**src/rtl/stream_packetizer.sv**
```systemverilog
// Frames a FIFO word stream into {seq, len} header + payload packets behind one output register.
// Define PKT_CHECKSUM_EN to append an XOR trailer word (header ^ payload) carrying o_last_m.
module stream_packetizer #(
    parameter int DATA_WIDTH = 16,
    parameter int LEN_WIDTH  = 8,
    parameter int SEQ_WIDTH  = DATA_WIDTH - LEN_WIDTH
) (
    input  logic                  i_clk,
    input  logic                  i_rst,
    input  logic                  i_valid_s,
    input  logic [DATA_WIDTH-1:0] i_data_s,
    output logic                  o_ready_s,
    input  logic [LEN_WIDTH-1:0]  i_pkt_len,
    output logic                  o_valid_m,
    output logic [DATA_WIDTH-1:0] o_data_m,
    output logic                  o_sop_m,
    output logic                  o_last_m,
    input  logic                  i_ready_m,
    output logic                  o_busy
);

    localparam int HDR_W = SEQ_WIDTH + LEN_WIDTH;

    typedef enum logic [1:0] {S_IDLE, S_PAYLOAD, S_CSUM} state_t;

    state_t                r_state;
    state_t                w_next;
    logic                  r_valid;
    logic [DATA_WIDTH-1:0] r_data;
    logic                  r_sop;
    logic                  r_last;
    logic [LEN_WIDTH-1:0]  r_cnt;
    logic [SEQ_WIDTH-1:0]  r_seq;

    logic                  w_free;
    logic                  w_ready_s;
    logic                  w_load_hdr;
    logic                  w_pop;
    logic                  w_cnt_one;
    logic [LEN_WIDTH-1:0]  w_len_eff;
    logic [HDR_W-1:0]      w_hdr_raw;
    logic [DATA_WIDTH-1:0] w_hdr;

    assign w_free    = !r_valid || i_ready_m;
    assign w_len_eff = (i_pkt_len == '0) ? LEN_WIDTH'(1) : i_pkt_len;
    assign w_hdr_raw = {r_seq, w_len_eff};
    assign w_hdr     = DATA_WIDTH'(w_hdr_raw);
    assign w_pop     = i_valid_s && w_ready_s;
    assign w_cnt_one = (r_cnt == LEN_WIDTH'(1));

`ifdef PKT_CHECKSUM_EN
    logic                  w_load_csum;
    logic [DATA_WIDTH-1:0] r_csum;
`endif

    always_ff @(posedge i_clk or posedge i_rst) begin
        if (i_rst) r_state <= S_IDLE;
        else       r_state <= w_next;
    end

    always_comb begin
        w_next = r_state;
        case (r_state)
            S_IDLE:    if (i_valid_s && w_free) w_next = S_PAYLOAD;
            S_PAYLOAD: begin
                if (w_pop && w_cnt_one) begin
`ifdef PKT_CHECKSUM_EN
                    w_next = S_CSUM;
`else
                    w_next = S_IDLE;
`endif
                end
            end
`ifdef PKT_CHECKSUM_EN
            S_CSUM:    if (w_free) w_next = S_IDLE;
`endif
            default:   w_next = S_IDLE;
        endcase
    end

    always_comb begin
        w_ready_s  = 1'b0;
        w_load_hdr = 1'b0;
`ifdef PKT_CHECKSUM_EN
        w_load_csum = 1'b0;
`endif
        case (r_state)
            S_IDLE:    w_load_hdr = i_valid_s && w_free;
            S_PAYLOAD: w_ready_s  = w_free;
`ifdef PKT_CHECKSUM_EN
            S_CSUM:    w_load_csum = w_free;
`endif
            default:   ;
        endcase
    end

    // Output stage: a loaded word holds until the downstream accepts it
    always_ff @(posedge i_clk or posedge i_rst) begin
        if (i_rst) begin
            r_valid <= 1'b0;
            r_data  <= '0;
            r_sop   <= 1'b0;
            r_last  <= 1'b0;
            r_cnt   <= '0;
            r_seq   <= '0;
        end else if (w_load_hdr) begin
            r_valid <= 1'b1;
            r_data  <= w_hdr;
            r_sop   <= 1'b1;
            r_last  <= 1'b0;
            r_cnt   <= w_len_eff;
            r_seq   <= r_seq + SEQ_WIDTH'(1);
        end else if (w_pop) begin
            r_valid <= 1'b1;
            r_data  <= i_data_s;
            r_sop   <= 1'b0;
`ifdef PKT_CHECKSUM_EN
            r_last  <= 1'b0;
`else
            r_last  <= w_cnt_one;
`endif
            r_cnt   <= r_cnt - LEN_WIDTH'(1);
`ifdef PKT_CHECKSUM_EN
        end else if (w_load_csum) begin
            r_valid <= 1'b1;
            r_data  <= r_csum;
            r_sop   <= 1'b0;
            r_last  <= 1'b1;
`endif
        end else if (w_free) begin
            r_valid <= 1'b0;
        end
    end

`ifdef PKT_CHECKSUM_EN
    always_ff @(posedge i_clk or posedge i_rst) begin
        if (i_rst)           r_csum <= '0;
        else if (w_load_hdr) r_csum <= w_hdr;
        else if (w_pop)      r_csum <= r_csum ^ i_data_s;
    end
`endif

    assign o_ready_s = w_ready_s;
    assign o_valid_m = r_valid;
    assign o_data_m  = r_data;
    assign o_sop_m   = r_sop;
    assign o_last_m  = r_last;
    assign o_busy    = (r_state != S_IDLE);

endmodule

```
**config.mk**
```make
export PLATFORM = asap7
export DESIGN_NAME = stream_packetizer
export DESIGN_NICKNAME = d
export VERILOG_FILES = /design/src/rtl/stream_packetizer.sv
export SDC_FILE = /design/constraint.sdc
export NUM_CORES = 1
export LEC_CHECK = 0
export CORE_UTILIZATION = 36
export CORNER = BC
export CTS_BUF_LIST = BUFx2_ASAP7_75t_R
export DETAILED_ROUTE_END_ITERATION = 12
export DONT_BUFFER_PORTS = 1
export GPL_ROUTABILITY_DRIVEN = 0
export PLACE_DENSITY = 0.5
export SYNTH_ARGS = -nofsm -noshare
export SYNTH_HDL_FRONTEND = slang
export SYNTH_SLANG_ARGS = --single-unit
```
**constraint.sdc**
```tcl
# times in ps, capacitances in fF
create_clock -name i_clk -period 160 [get_ports i_clk]
set_input_delay 8 -clock i_clk [delete_from_list [all_inputs] [get_ports i_clk]]
set_output_delay 8 -clock i_clk [all_outputs]
set_load 0.5 [all_outputs]
```
==> run_results.csv, run 1 <==
group,metric,value,unit
outcome,outcome,"complete, no violations",
power_and_ir_drop,comb_power_share,0.295,
sta,setup_viol,0,
sta,timing.final.hold_violations,0,
floorplanning,placementRows,33,
sta,finClkSkew,3.740,ps
clock_network,cts_tree,"done",
final_layout,final_common_cell,"BUFx2",
grt,grt_overflow_total,0,
synthesis,syn-instance-count,211,
floorplanning,design.core.area,80.83,um2
grt,grt_pass1_vias,2155,
run,cap_violations,0,
floorplanning,start_util,0.3703,
synthesis,yosysUniqueCellTypes,31,
detailed_routing,num_vias,2258,
sta,fin_ws,3.860,ps
power_and_ir_drop,p_sw_frac,0.3275,
detailed_routing,first_iter_violations,17,
synthesis,synth.area.top_cells,"DFFASRHQNx1, INVx1, NAND2x1",
detailed_routing,dr.pass1.iters,2,
critical_path,cpPeakStageDelay,54,ps
synthesis,synth_top_cell_by_area,"DFFASRHQNx1",
detailed_routing,wl,630,um
hold_path,hold_class,"in2reg",
placement,post-dp-hpwl,465.2,um
final_layout,mostFrequentLayoutCells,"BUFx2, INVx1, DFFASRHQNx1, TIEHIx1, BUFx3",
sta,maxSlewViolCount,0,
clock_network,numClockSinks,36,
hold_path,min_to,"o_data_m[0]$_DFFE_PP0P_",
sta,slew_headroom,0.8514,
sta,hold_ws,1.916,ps
clock_network,clk_pin_slew,27,ps
critical_path,crit_type,"reg2reg",
detailed_routing,drc,0,
critical_path,cp_data_required_time,188,ps
clock_network,cts_max_path_buffers,2,
final_layout,diodes,0,
synthesis,avgSynthCellArea,0.1419,um2
detailed_routing,ant_nets,0,
hold_path,whs_path_depth,4,
power_and_ir_drop,clkPwrFrac,0.238,
critical_path,rr_startpoint,"o_valid_m$_DFFE_PP0P_",
power_and_ir_drop,p_int,516.2,uW
grt,grt_max_degree,23,
synthesis,synth-seq-area-share,0.4559,
placement,port_buffers,0,
critical_path,path_cells,"OA21x2, OA211x2, AOI21x1, BUFx3",
critical_path,crit_path_end_kind,"register",
final_layout,final_cells,385,
placement,place_inst,323,
sta,rsz0062_at_grt,"yes",
detailed_routing,viasPerCell,5.865,
critical_path,crit_slowest_cell,"DFFASRHQNx1",
floorplanning,num_io_pins,49,
clock_network,postCtsSetupRepairBufs,0,
placement,pre_cts_slack,6.831,ps
floorplanning,fp.dieW,11.12,um
sta,period_minus_slack,156.1,ps
power_and_ir_drop,p_leak,0.02068,uW
synthesis,synth.ff_latch_count,36,
critical_path,path_max_fanout,13,
clock_network,clk_latency,39,ps
floorplanning,fp.dieH,11.12,um
critical_path,worstReg2RegEnd,"o_data_m[2]$_DFFE_PP0P_",
hold_path,min_from,"i_data_s[0]",
sta,post-route-period-util,0.9759,
clock_network,cts_root_buf,"BUFx2",
sta,tightestPinTransition,47.56,ps
sta,max_freq,6405,MHz
clock_network,htree_levels,2,
final_layout,drive_gt1_frac,0.4138,
power_and_ir_drop,p_per_area,19520,mW/mm2
power_and_ir_drop,p_sw,251.4,uW
synthesis,yosysWarnings,1,
critical_path,cp_data_arrival_time,184,ps
final_layout,area_growth,31.37,%
grt,grt_pass1_wl,1.016,mm
critical_path,reg2reg_slack,4,ps
final_layout,nets,346,
synthesis,synth_area,29.93,um2
power_and_ir_drop,pwr-share-seq,0.467,
synthesis,synth_top_cell_area_share,0.4559,
grt,grtUsageTotal,0.06524,
power_and_ir_drop,vdd.ir_drop.worst,0.005292,V
floorplanning,die-area,123.6,um2
clock_network,numCtsBuffers,5,
critical_path,ff2ff_path_depth,4,
critical_path,worstSetupStartpointType,"register",
detailed_routing,wl_per_cell,1.636,um
[state kept, by name (all words and copies together), names as in the netlist]
signal / count
o_data_m: 16
r_cnt: 8
r_seq: 8
o_last_m: 1
o_sop_m: 1
o_valid_m: 1
r_state: 1
[how the worst max path moves through the flow]
stage	startpoint	slack (ps)	to
after floorplan	o_valid_m$_DFFE_PP0P_	6	o_data_m[1]$_DFFE_PP0P_
after global placement	o_valid_m$_DFFE_PP0P_	8	r_cnt[4]$_DFFE_PP0P_
after detailed placement	o_valid_m$_DFFE_PP0P_	7	r_seq[7]$_DFFE_PP0P_
after CTS	r_state[0]$_DFFE_PP0P_	0.4	o_busy
after global routing	o_valid_m$_DFFE_PP0P_	-2	r_cnt[5]$_DFFE_PP0P_
final	o_valid_m$_DFFE_PP0P_	4	o_data_m[2]$_DFFE_PP0P_
[cell type report]
| type | instances | area, um2 |
|---|---|---|
| clock buffer | 7 | 0.5103 |
| clock inverter | 1 | 0.1021 |
| fill | 451 | 41.51 |
| inverter | 37 | 1.633 |
| multi-input combinational | 125 | 13.65 |
| sequential | 36 | 13.65 |
| tap | 66 | 1.925 |
| tie | 36 | 1.575 |
| timing repair buffer | 77 | 6.284 |
[through the flow]
step	util	power [uW]	instance area (um2)	TNS, ps
3_5_place_dp	0.4295	559.8	34.72	0
4_1_cts	0.4858	771.9	39.26	0
2_1_floorplan	-	518.8	31.46	0
6_report	0.4865	767.7	39.32	0
3_3_place_gp	0.4295	560.4	34.72	0
5_1_grt	0.4865	795.4	39.32	-5.374
[cells in the mapped netlist]
| master | count |
|---|---|
| OR2x2 | 8 |
| XNOR2x2 | 6 |
| OR4x1 | 2 |
| XOR2x2 | 2 |
| OA21x2 | 8 |
| AND3x1 | 4 |
| AO221x2 | 2 |
| AND2x2 | 7 |
| NOR2x1 | 8 |
| BUFx3 | 2 |
| OA31x2 | 1 |
| AO21x1 | 11 |
| AO22x1 | 4 |
| DFFASRHQNx1 | 36 |
| OR2x4 | 1 |
| AND5x1 | 5 |
| BUFx6f | 1 |
| OAI22x1 | 1 |
| OA211x2 | 9 |
| AOI21x1 | 11 |
| OAI21x1 | 2 |
| AO221x1 | 1 |
| AND4x2 | 2 |
| NOR3x1 | 3 |
| AND4x1 | 4 |
| AOI211x1 | 3 |
| BUFx2 | 9 |
| NAND2x1 | 15 |
| OR3x1 | 5 |
| INVx1 | 37 |
| TIEHIx1 | 1 |
[critical path: cells and delay by family (launching register included)]
kind	cells	cell delay [ps]
AOI/OAI and AO/OA	3	77
DFF	1	53
buffers and inverters	1	13
[power by group through the flow]
stage	registers (uW)	logic [uW]	clock network [uW]
CTS	359	227	186
global placement	367	193	0
finish	359	226	183
detailed placement	368	192	0
floorplan	366	153	0
global route	362	240	194
[what timing repair did]
action	in CTS	in global routing
gates resized for setup	0	3
hold endpoints to repair	43	0
hold buffers	54	0
setup endpoints to repair	0	6
[logic make-up after synthesis]
logic type                count (synthesis)  share of synthesized area
xor gates and xnor gates                  8                    0.04286
other                                     1                   0.001461
AOI/OAI and AO/OA                        53                     0.2080
DFF                                      36                     0.4559
buffers and inverters                    49                    0.08670
and+or+nand+nor                          64                     0.2051
[metal layers]
metal / track usage / vias up / routed length, um
M1: - / 880 / -
M2: 0.1594 / 1247 / 277
M3: 0.1140 / 103 / 274
M4: 0.02841 / 28 / 50
M5: 0.02069 / 0 / 28
M6: 0 / 0 / 0
M7: 0 / - / 0
No activity file was read; power rests on OpenSTA's default activity.
==> inputs of run 2 (changes only) <==
CTS_CLUSTER_DIAMETER = 50   (was default)
REMOVE_ABC_BUFFERS = 1   (was default)
==> run_results.csv, run 2 (synthesis results as in run 1) <==
group,metric,value,unit
outcome,outcome,"complete, no violations",
critical_path,cp_data_required_time,187,ps
floorplanning,num_io_pins,49,
clock_network,htree_levels,2,
detailed_routing,wl_per_cell,1.660,um
grt,grt_pass1_vias,2242,
floorplanning,fp.dieH,11.12,um
placement,pre_cts_slack,-0.1917,ps
final_layout,final_common_cell,"BUFx2",
placement,post-dp-hpwl,455,um
final_layout,area_growth,32.29,%
power_and_ir_drop,p_per_area,19110,mW/mm2
placement,port_buffers,0,
power_and_ir_drop,p_int,503.2,uW
clock_network,numCtsBuffers,5,
power_and_ir_drop,clkPwrFrac,0.223,
sta,post-route-period-util,0.9806,
sta,rsz0062_at_grt,"no",
floorplanning,design.core.area,80.83,um2
clock_network,clk_latency,39,ps
detailed_routing,drc,0,
grt,grt_pass1_wl,1.044,mm
critical_path,cpPeakStageDelay,56,ps
power_and_ir_drop,p_sw_frac,0.3352,
grt,grtUsagem4,0.02580,
sta,tns,0,ps
run,cap_violations,0,
power_and_ir_drop,pwr-share-seq,0.481,
final_layout,drive_gt1_frac,0.4255,
grt,grtUsageTotal,0.06694,
sta,finClkSkew,3.517,ps
clock_network,cts_max_path_buffers,2,
critical_path,path_cells,"OA211x2, AND5x1, XNOR2x2",
floorplanning,die-area,123.6,um2
sta,maxSlewViolCount,0,
sta,period_minus_slack,156.9,ps
sta,setup_viol,0,
detailed_routing,first_iter_violations,36,
grt,grt_overflow_total,0,
critical_path,crit_slowest_cell,"DFFASRHQNx1",
power_and_ir_drop,power,756.9,uW
clock_network,clk_pin_slew,26,ps
power_and_ir_drop,comb_power_share,0.296,
power_and_ir_drop,vdd.ir_drop.worst,0.004433,V
detailed_routing,viasPerCell,5.920,
floorplanning,start_util,0.3703,
detailed_routing,wl,644,um
clock_network,numClockSinks,36,
power_and_ir_drop,p_sw,253.7,uW
floorplanning,fp.dieW,11.12,um
power_and_ir_drop,p_leak,0.02093,uW
critical_path,crit_path_end_kind,"register",
floorplanning,placementRows,33,
sta,max_freq,6374,MHz
final_layout,nets,349,
final_layout,largest_reg_flops,16,
final_layout,mostFrequentLayoutCells,"BUFx2, INVx1, DFFASRHQNx1, TIEHIx1, BUFx3",
detailed_routing,ant_nets,0,
grt,gr-max-usage-layer,"M2",
grt,m3_usage,0.1288,
sta,fin_ws,3.103,ps
critical_path,path_max_fanout,7,
detailed_routing,num_vias,2297,
detailed_routing,dr.pass1.iters,2,
clock_network,cts_root_buf,"BUFx2",
hold_path,hold_class,"in2reg",
sta,timing.final.hold_violations,0,
grt,grt_max_degree,37,
grt,gr-usage-m2,0.1526,
sta,slew_headroom,0.7102,
final_layout,diodes,0,
critical_path,cp_data_arrival_time,184,ps
sta,tightestPinTransition,92.73,ps
critical_path,crit_type,"reg2reg",
critical_path,worstSetupStartpointType,"register",
clock_network,cts_tree,"done",
[run 2: changes by cell type in the layout (fill, tap and decap cells not counted), sizes merged]
cell  delta
INV      +2
OA21     +1
[run 2: layout make-up]
cell class / count / area (um2)
tie cells: 36 / 1.575
fillers: 480 / 41.23
multi-input cells: 126 / 13.78
flip-flops and latches: 36 / 13.65
well taps: 66 / 1.925
repair buffers: 79 / 6.488
clock inverters: 3 / 0.1895
inverters: 37 / 1.633
clock buffers: 5 / 0.3645
[run 2: what timing repair did]
action                                 4_1_cts  5_1_grt
gates resized for setup                      0        5
hold buffers                                52        1
setup buffers                                2        1
setup endpoints to repair                    5       13
endpoints found under the hold margin       66        1
pin swaps                                    1        7
cloned                                       1        0
[run 2: routing by layer]
| metal | routed length (um) | vias up | share of wire |
|---|---|---|---|
| M2 | 265 | 1254 | 0.41 |
| M4 | 56 | 33 | 0.087 |
| M5 | 27 | 0 | 0.042 |
| M6 | 0 | 0 | 0 |
| M1 | - | 888 | - |
| M3 | 294 | 122 | 0.46 |
| M7 | 0 | - | 0 |
[run 2: power groups by stage]
stage | Clock (uW) | Sequential (uW) | Combinational, uW
floorplan | 0 | 380 | 130
global placement | 0 | 372 | 187
detailed placement | 0 | 373 | 187
CTS | 174 | 364 | 222
global route | 183 | 367 | 236
finish | 169 | 364 | 224
[run 2: per-stage QoR]
step	cell area, um2	cells	hold slack, ps	util
6_report	39.60	388	1.531	0.4899
2_1_floorplan	30.49	234	17.72	-
5_1_grt	39.60	388	0.4883	0.4899
4_1_cts	39.34	386	0.08923	0.4867
3_3_place_gp	34.72	323	18.15	0.4295
3_5_place_dp	34.72	323	18.09	0.4295
[run 2: critical path: cells and delay by family, from the launching register on]
kind                      cells  cell delay, ps
AOI/OAI and AO/OA             1              34
xor gates and xnor gates      1              22
DFF                           1              56
and+or+nand+nor               1              32
[run 2: path summary, 6_finish.rpt]
check / startpoint / endpoint / slack [ps] / cells after the start
hold / removal: i_ready_m / o_sop_m$_DFFE_PP0P_ / 2 / 3
setup reg to reg: o_valid_m$_DFFE_PP0P_ / r_seq[7]$_DFFE_PP0P_ / 3 / 3
max in group asynchronous: i_rst / o_data_m[7]$_DFFE_PP0P_ / 132 / 4
hold reg to reg: o_data_m[3]$_DFFE_PP0P_ / o_data_m[3]$_DFFE_PP0P_ / 40 / 1
min in group asynchronous: i_rst / o_data_m[2]$_DFFE_PP0P_ / 2 / 4
setup / recovery: o_valid_m$_DFFE_PP0P_ / r_seq[7]$_DFFE_PP0P_ / 3 / 3
==> inputs of run 3 (changes only) <==
clock period = 150 ps   (was 160 ps; I/O delays follow)
==> run_results.csv, run 3 (synthesis results as in run 1) <==
group,metric,value,unit
final_layout,fillers,437,
critical_path,rr_startpoint,"o_valid_m$_DFFE_PP0P_",
detailed_routing,ant_nets,0,
floorplanning,fp.dieW,11.12,um
detailed_routing,dr_wl_m3,293,um
grt,grt_pass1_wl,1.064,mm
critical_path,worstSetupStartpointType,"register",
grt,grt_overflow_total,0,
floorplanning,die-area,123.6,um2
detailed_routing,first_iter_violations,62,
clock_network,cts_root_buf,"BUFx2",
detailed_routing,wl_m4,52,um
clock_network,numCtsBuffers,5,
power_and_ir_drop,vdd.ir_drop.worst,0.004191,V
sta,maxSlewViolCount,0,
grt,grt_pass1_vias,2277,
power_and_ir_drop,comb_power_share,0.314,
final_layout,largest_reg_flops,16,
sta,period_minus_slack,158.0,ps
floorplanning,design.core.area,80.83,um2
detailed_routing,viasPerCell,5.832,
final_layout,drive_gt1_frac,0.4390,
run,cap_violations,0,
power_and_ir_drop,p_int,544.1,uW
sta,finClkSkew,3.958,ps
detailed_routing,num_vias,2298,
sta,timing.final.hold_violations,0,
floorplanning,placementRows,33,
sta,max_freq,6327,MHz
clock_network,cts_tree,"done",
power_and_ir_drop,p_leak,0.02168,uW
final_layout,final_common_cell,"BUFx2",
placement,placed_cell_area,35.62,um2
critical_path,crit_type,"reg2reg",
detailed_routing,wl,650,um
floorplanning,fp.dieH,11.12,um
sta,fin_ws,-8.044,ps
clock_network,cts_max_path_buffers,2,
floorplanning,num_io_pins,49,
critical_path,cp_data_arrival_time,184,ps
critical_path,crit_path_end_kind,"register",
detailed_routing,dr.pass1.iters,4,
grt,grt_max_degree,37,
detailed_routing,wl_m2,272,um
grt,grtUsageTotal,0.06735,
power_and_ir_drop,p_per_area,20070,mW/mm2
outcome,outcome,"complete, but fails checks",
power_and_ir_drop,p_sw,267.8,uW
critical_path,cp_data_required_time,176,ps
final_layout,area_growth,35.12,%
final_layout,utilization,0.5004,
clock_network,numClockSinks,36,
placement,post-dp-hpwl,461,um
power_and_ir_drop,pwr-share-seq,0.476,
sta,post-route-period-util,1.054,
power_and_ir_drop,p_sw_frac,0.3298,
sta,slew_headroom,0.6368,
detailed_routing,wl_per_cell,1.650,um
placement,port_buffers,0,
hold_path,hold_class,"in2reg",
clock_network,clk_latency,38,ps
placement,pre_cts_slack,-7.586,ps
critical_path,path_max_fanout,9,
sta,setup_viol,17,
final_layout,mostFrequentLayoutCells,"BUFx2, INVx1, DFFASRHQNx1, TIEHIx1, BUFx3",
detailed_routing,drc,0,
power_and_ir_drop,clkPwrFrac,0.210,
sta,rsz0062_at_grt,"yes",
clock_network,htree_levels,2,
outcome,violations,"negative setup slack",
final_layout,fin_area,40.44,um2
clock_network,clk_pin_slew,26,ps
sta,tightestPinTransition,116.2,ps
critical_path,crit_start,"o_valid_m$_DFFE_PP0P_",
final_layout,diodes,0,
floorplanning,start_util,0.3703,
final_layout,nets,356,
hold_path,min_from,"i_valid_s",
## run 3: cell types whose count changed in the layout (fill, tap and decap cells not counted), sizes merged
cell  change
BUF       +7
INV       -1
## run 3: per-layer routing
layer / global-route usage / vias up / part of all wire
M3: 0.1258 / 112 / 0.45
M1: - / 901 / -
M5: 0.02510 / 0 / 0.049
M4: 0.02384 / 34 / 0.080
M6: 0 / 0 / 0
M7: 0 / - / 0
M2: 0.1567 / 1251 / 0.42
## run 3: cell type report
type	instances	area, um2	area share
Clock inverter	2	0.1166	0.002884
Sequential cell	36	13.65	0.3374
Tie cell	36	1.575	0.03893
Timing Repair Buffer	86	7.188	0.1777
Multi-Input combinational cell	126	14.00	0.3461
Inverter	37	1.633	0.04037
Clock buffer	5	0.3645	0.009012
Tap cell	66	1.925	0.04758
## run 3: power groups by stage
stage               combinational (uW)  clock [uW]  sequential, uW
finish                             255         170             386
CTS                                255         176             386
detailed placement                 213           0             396
global placement                   214           0             395
global route                       268         183             389
floorplan                          139           0             406
## run 3: path summary, 6_finish.rpt
check / end / slack (ps) / depth (start not counted)
worst max-delay path: o_data_m[8]$_DFFE_PP0P_ / -8 / 4
worst min-delay path: o_sop_m$_DFFE_PP0P_ / 1 / 3
worst max register to register: o_data_m[8]$_DFFE_PP0P_ / -8 / 4
worst min register to register: o_sop_m$_DFFE_PP0P_ / 40 / 1
max in group asynchronous: o_data_m[7]$_DFFE_PP0P_ / 98 / 5
min in group asynchronous: r_cnt[3]$_DFFE_PP0P_ / 27 / 5
## run 3: worst max-delay path, stage by stage (launching register included)
cell,delay (ps)
DFFASRHQNx1,55
OAI21x1,33
BUFx3,26
AO21x1,13
OA21x2,15
## run 3: stage by stage
stage | total power [uW] | hold slack (ps) | setup TNS [ps] | std cells
4_1_cts | 817.9 | 1.679 | -81.96 | 394
5_1_grt | 840.7 | 0.1446 | -215.2 | 394
3_5_place_dp | 609.0 | 16.67 | -43.45 | 334
3_3_place_gp | 609.6 | 16.14 | -21.76 | 334
6_report | 811.9 | 1.251 | -80.10 | 394
2_1_floorplan | 544.6 | 17.22 | -2662 | 234
## run 3: repair_timing
| action | 4_1_cts | 5_1_grt |
|---|---|---|
| hold buffers | 49 | 0 |
| pin swaps | 9 | 1 |
| setup endpoints to repair | 22 | 35 |
| hold endpoints to repair | 63 | 0 |
| setup buffers | 3 | 1 |
| gates cloned | 1 | 0 |
| resized for setup | 5 | 3 |
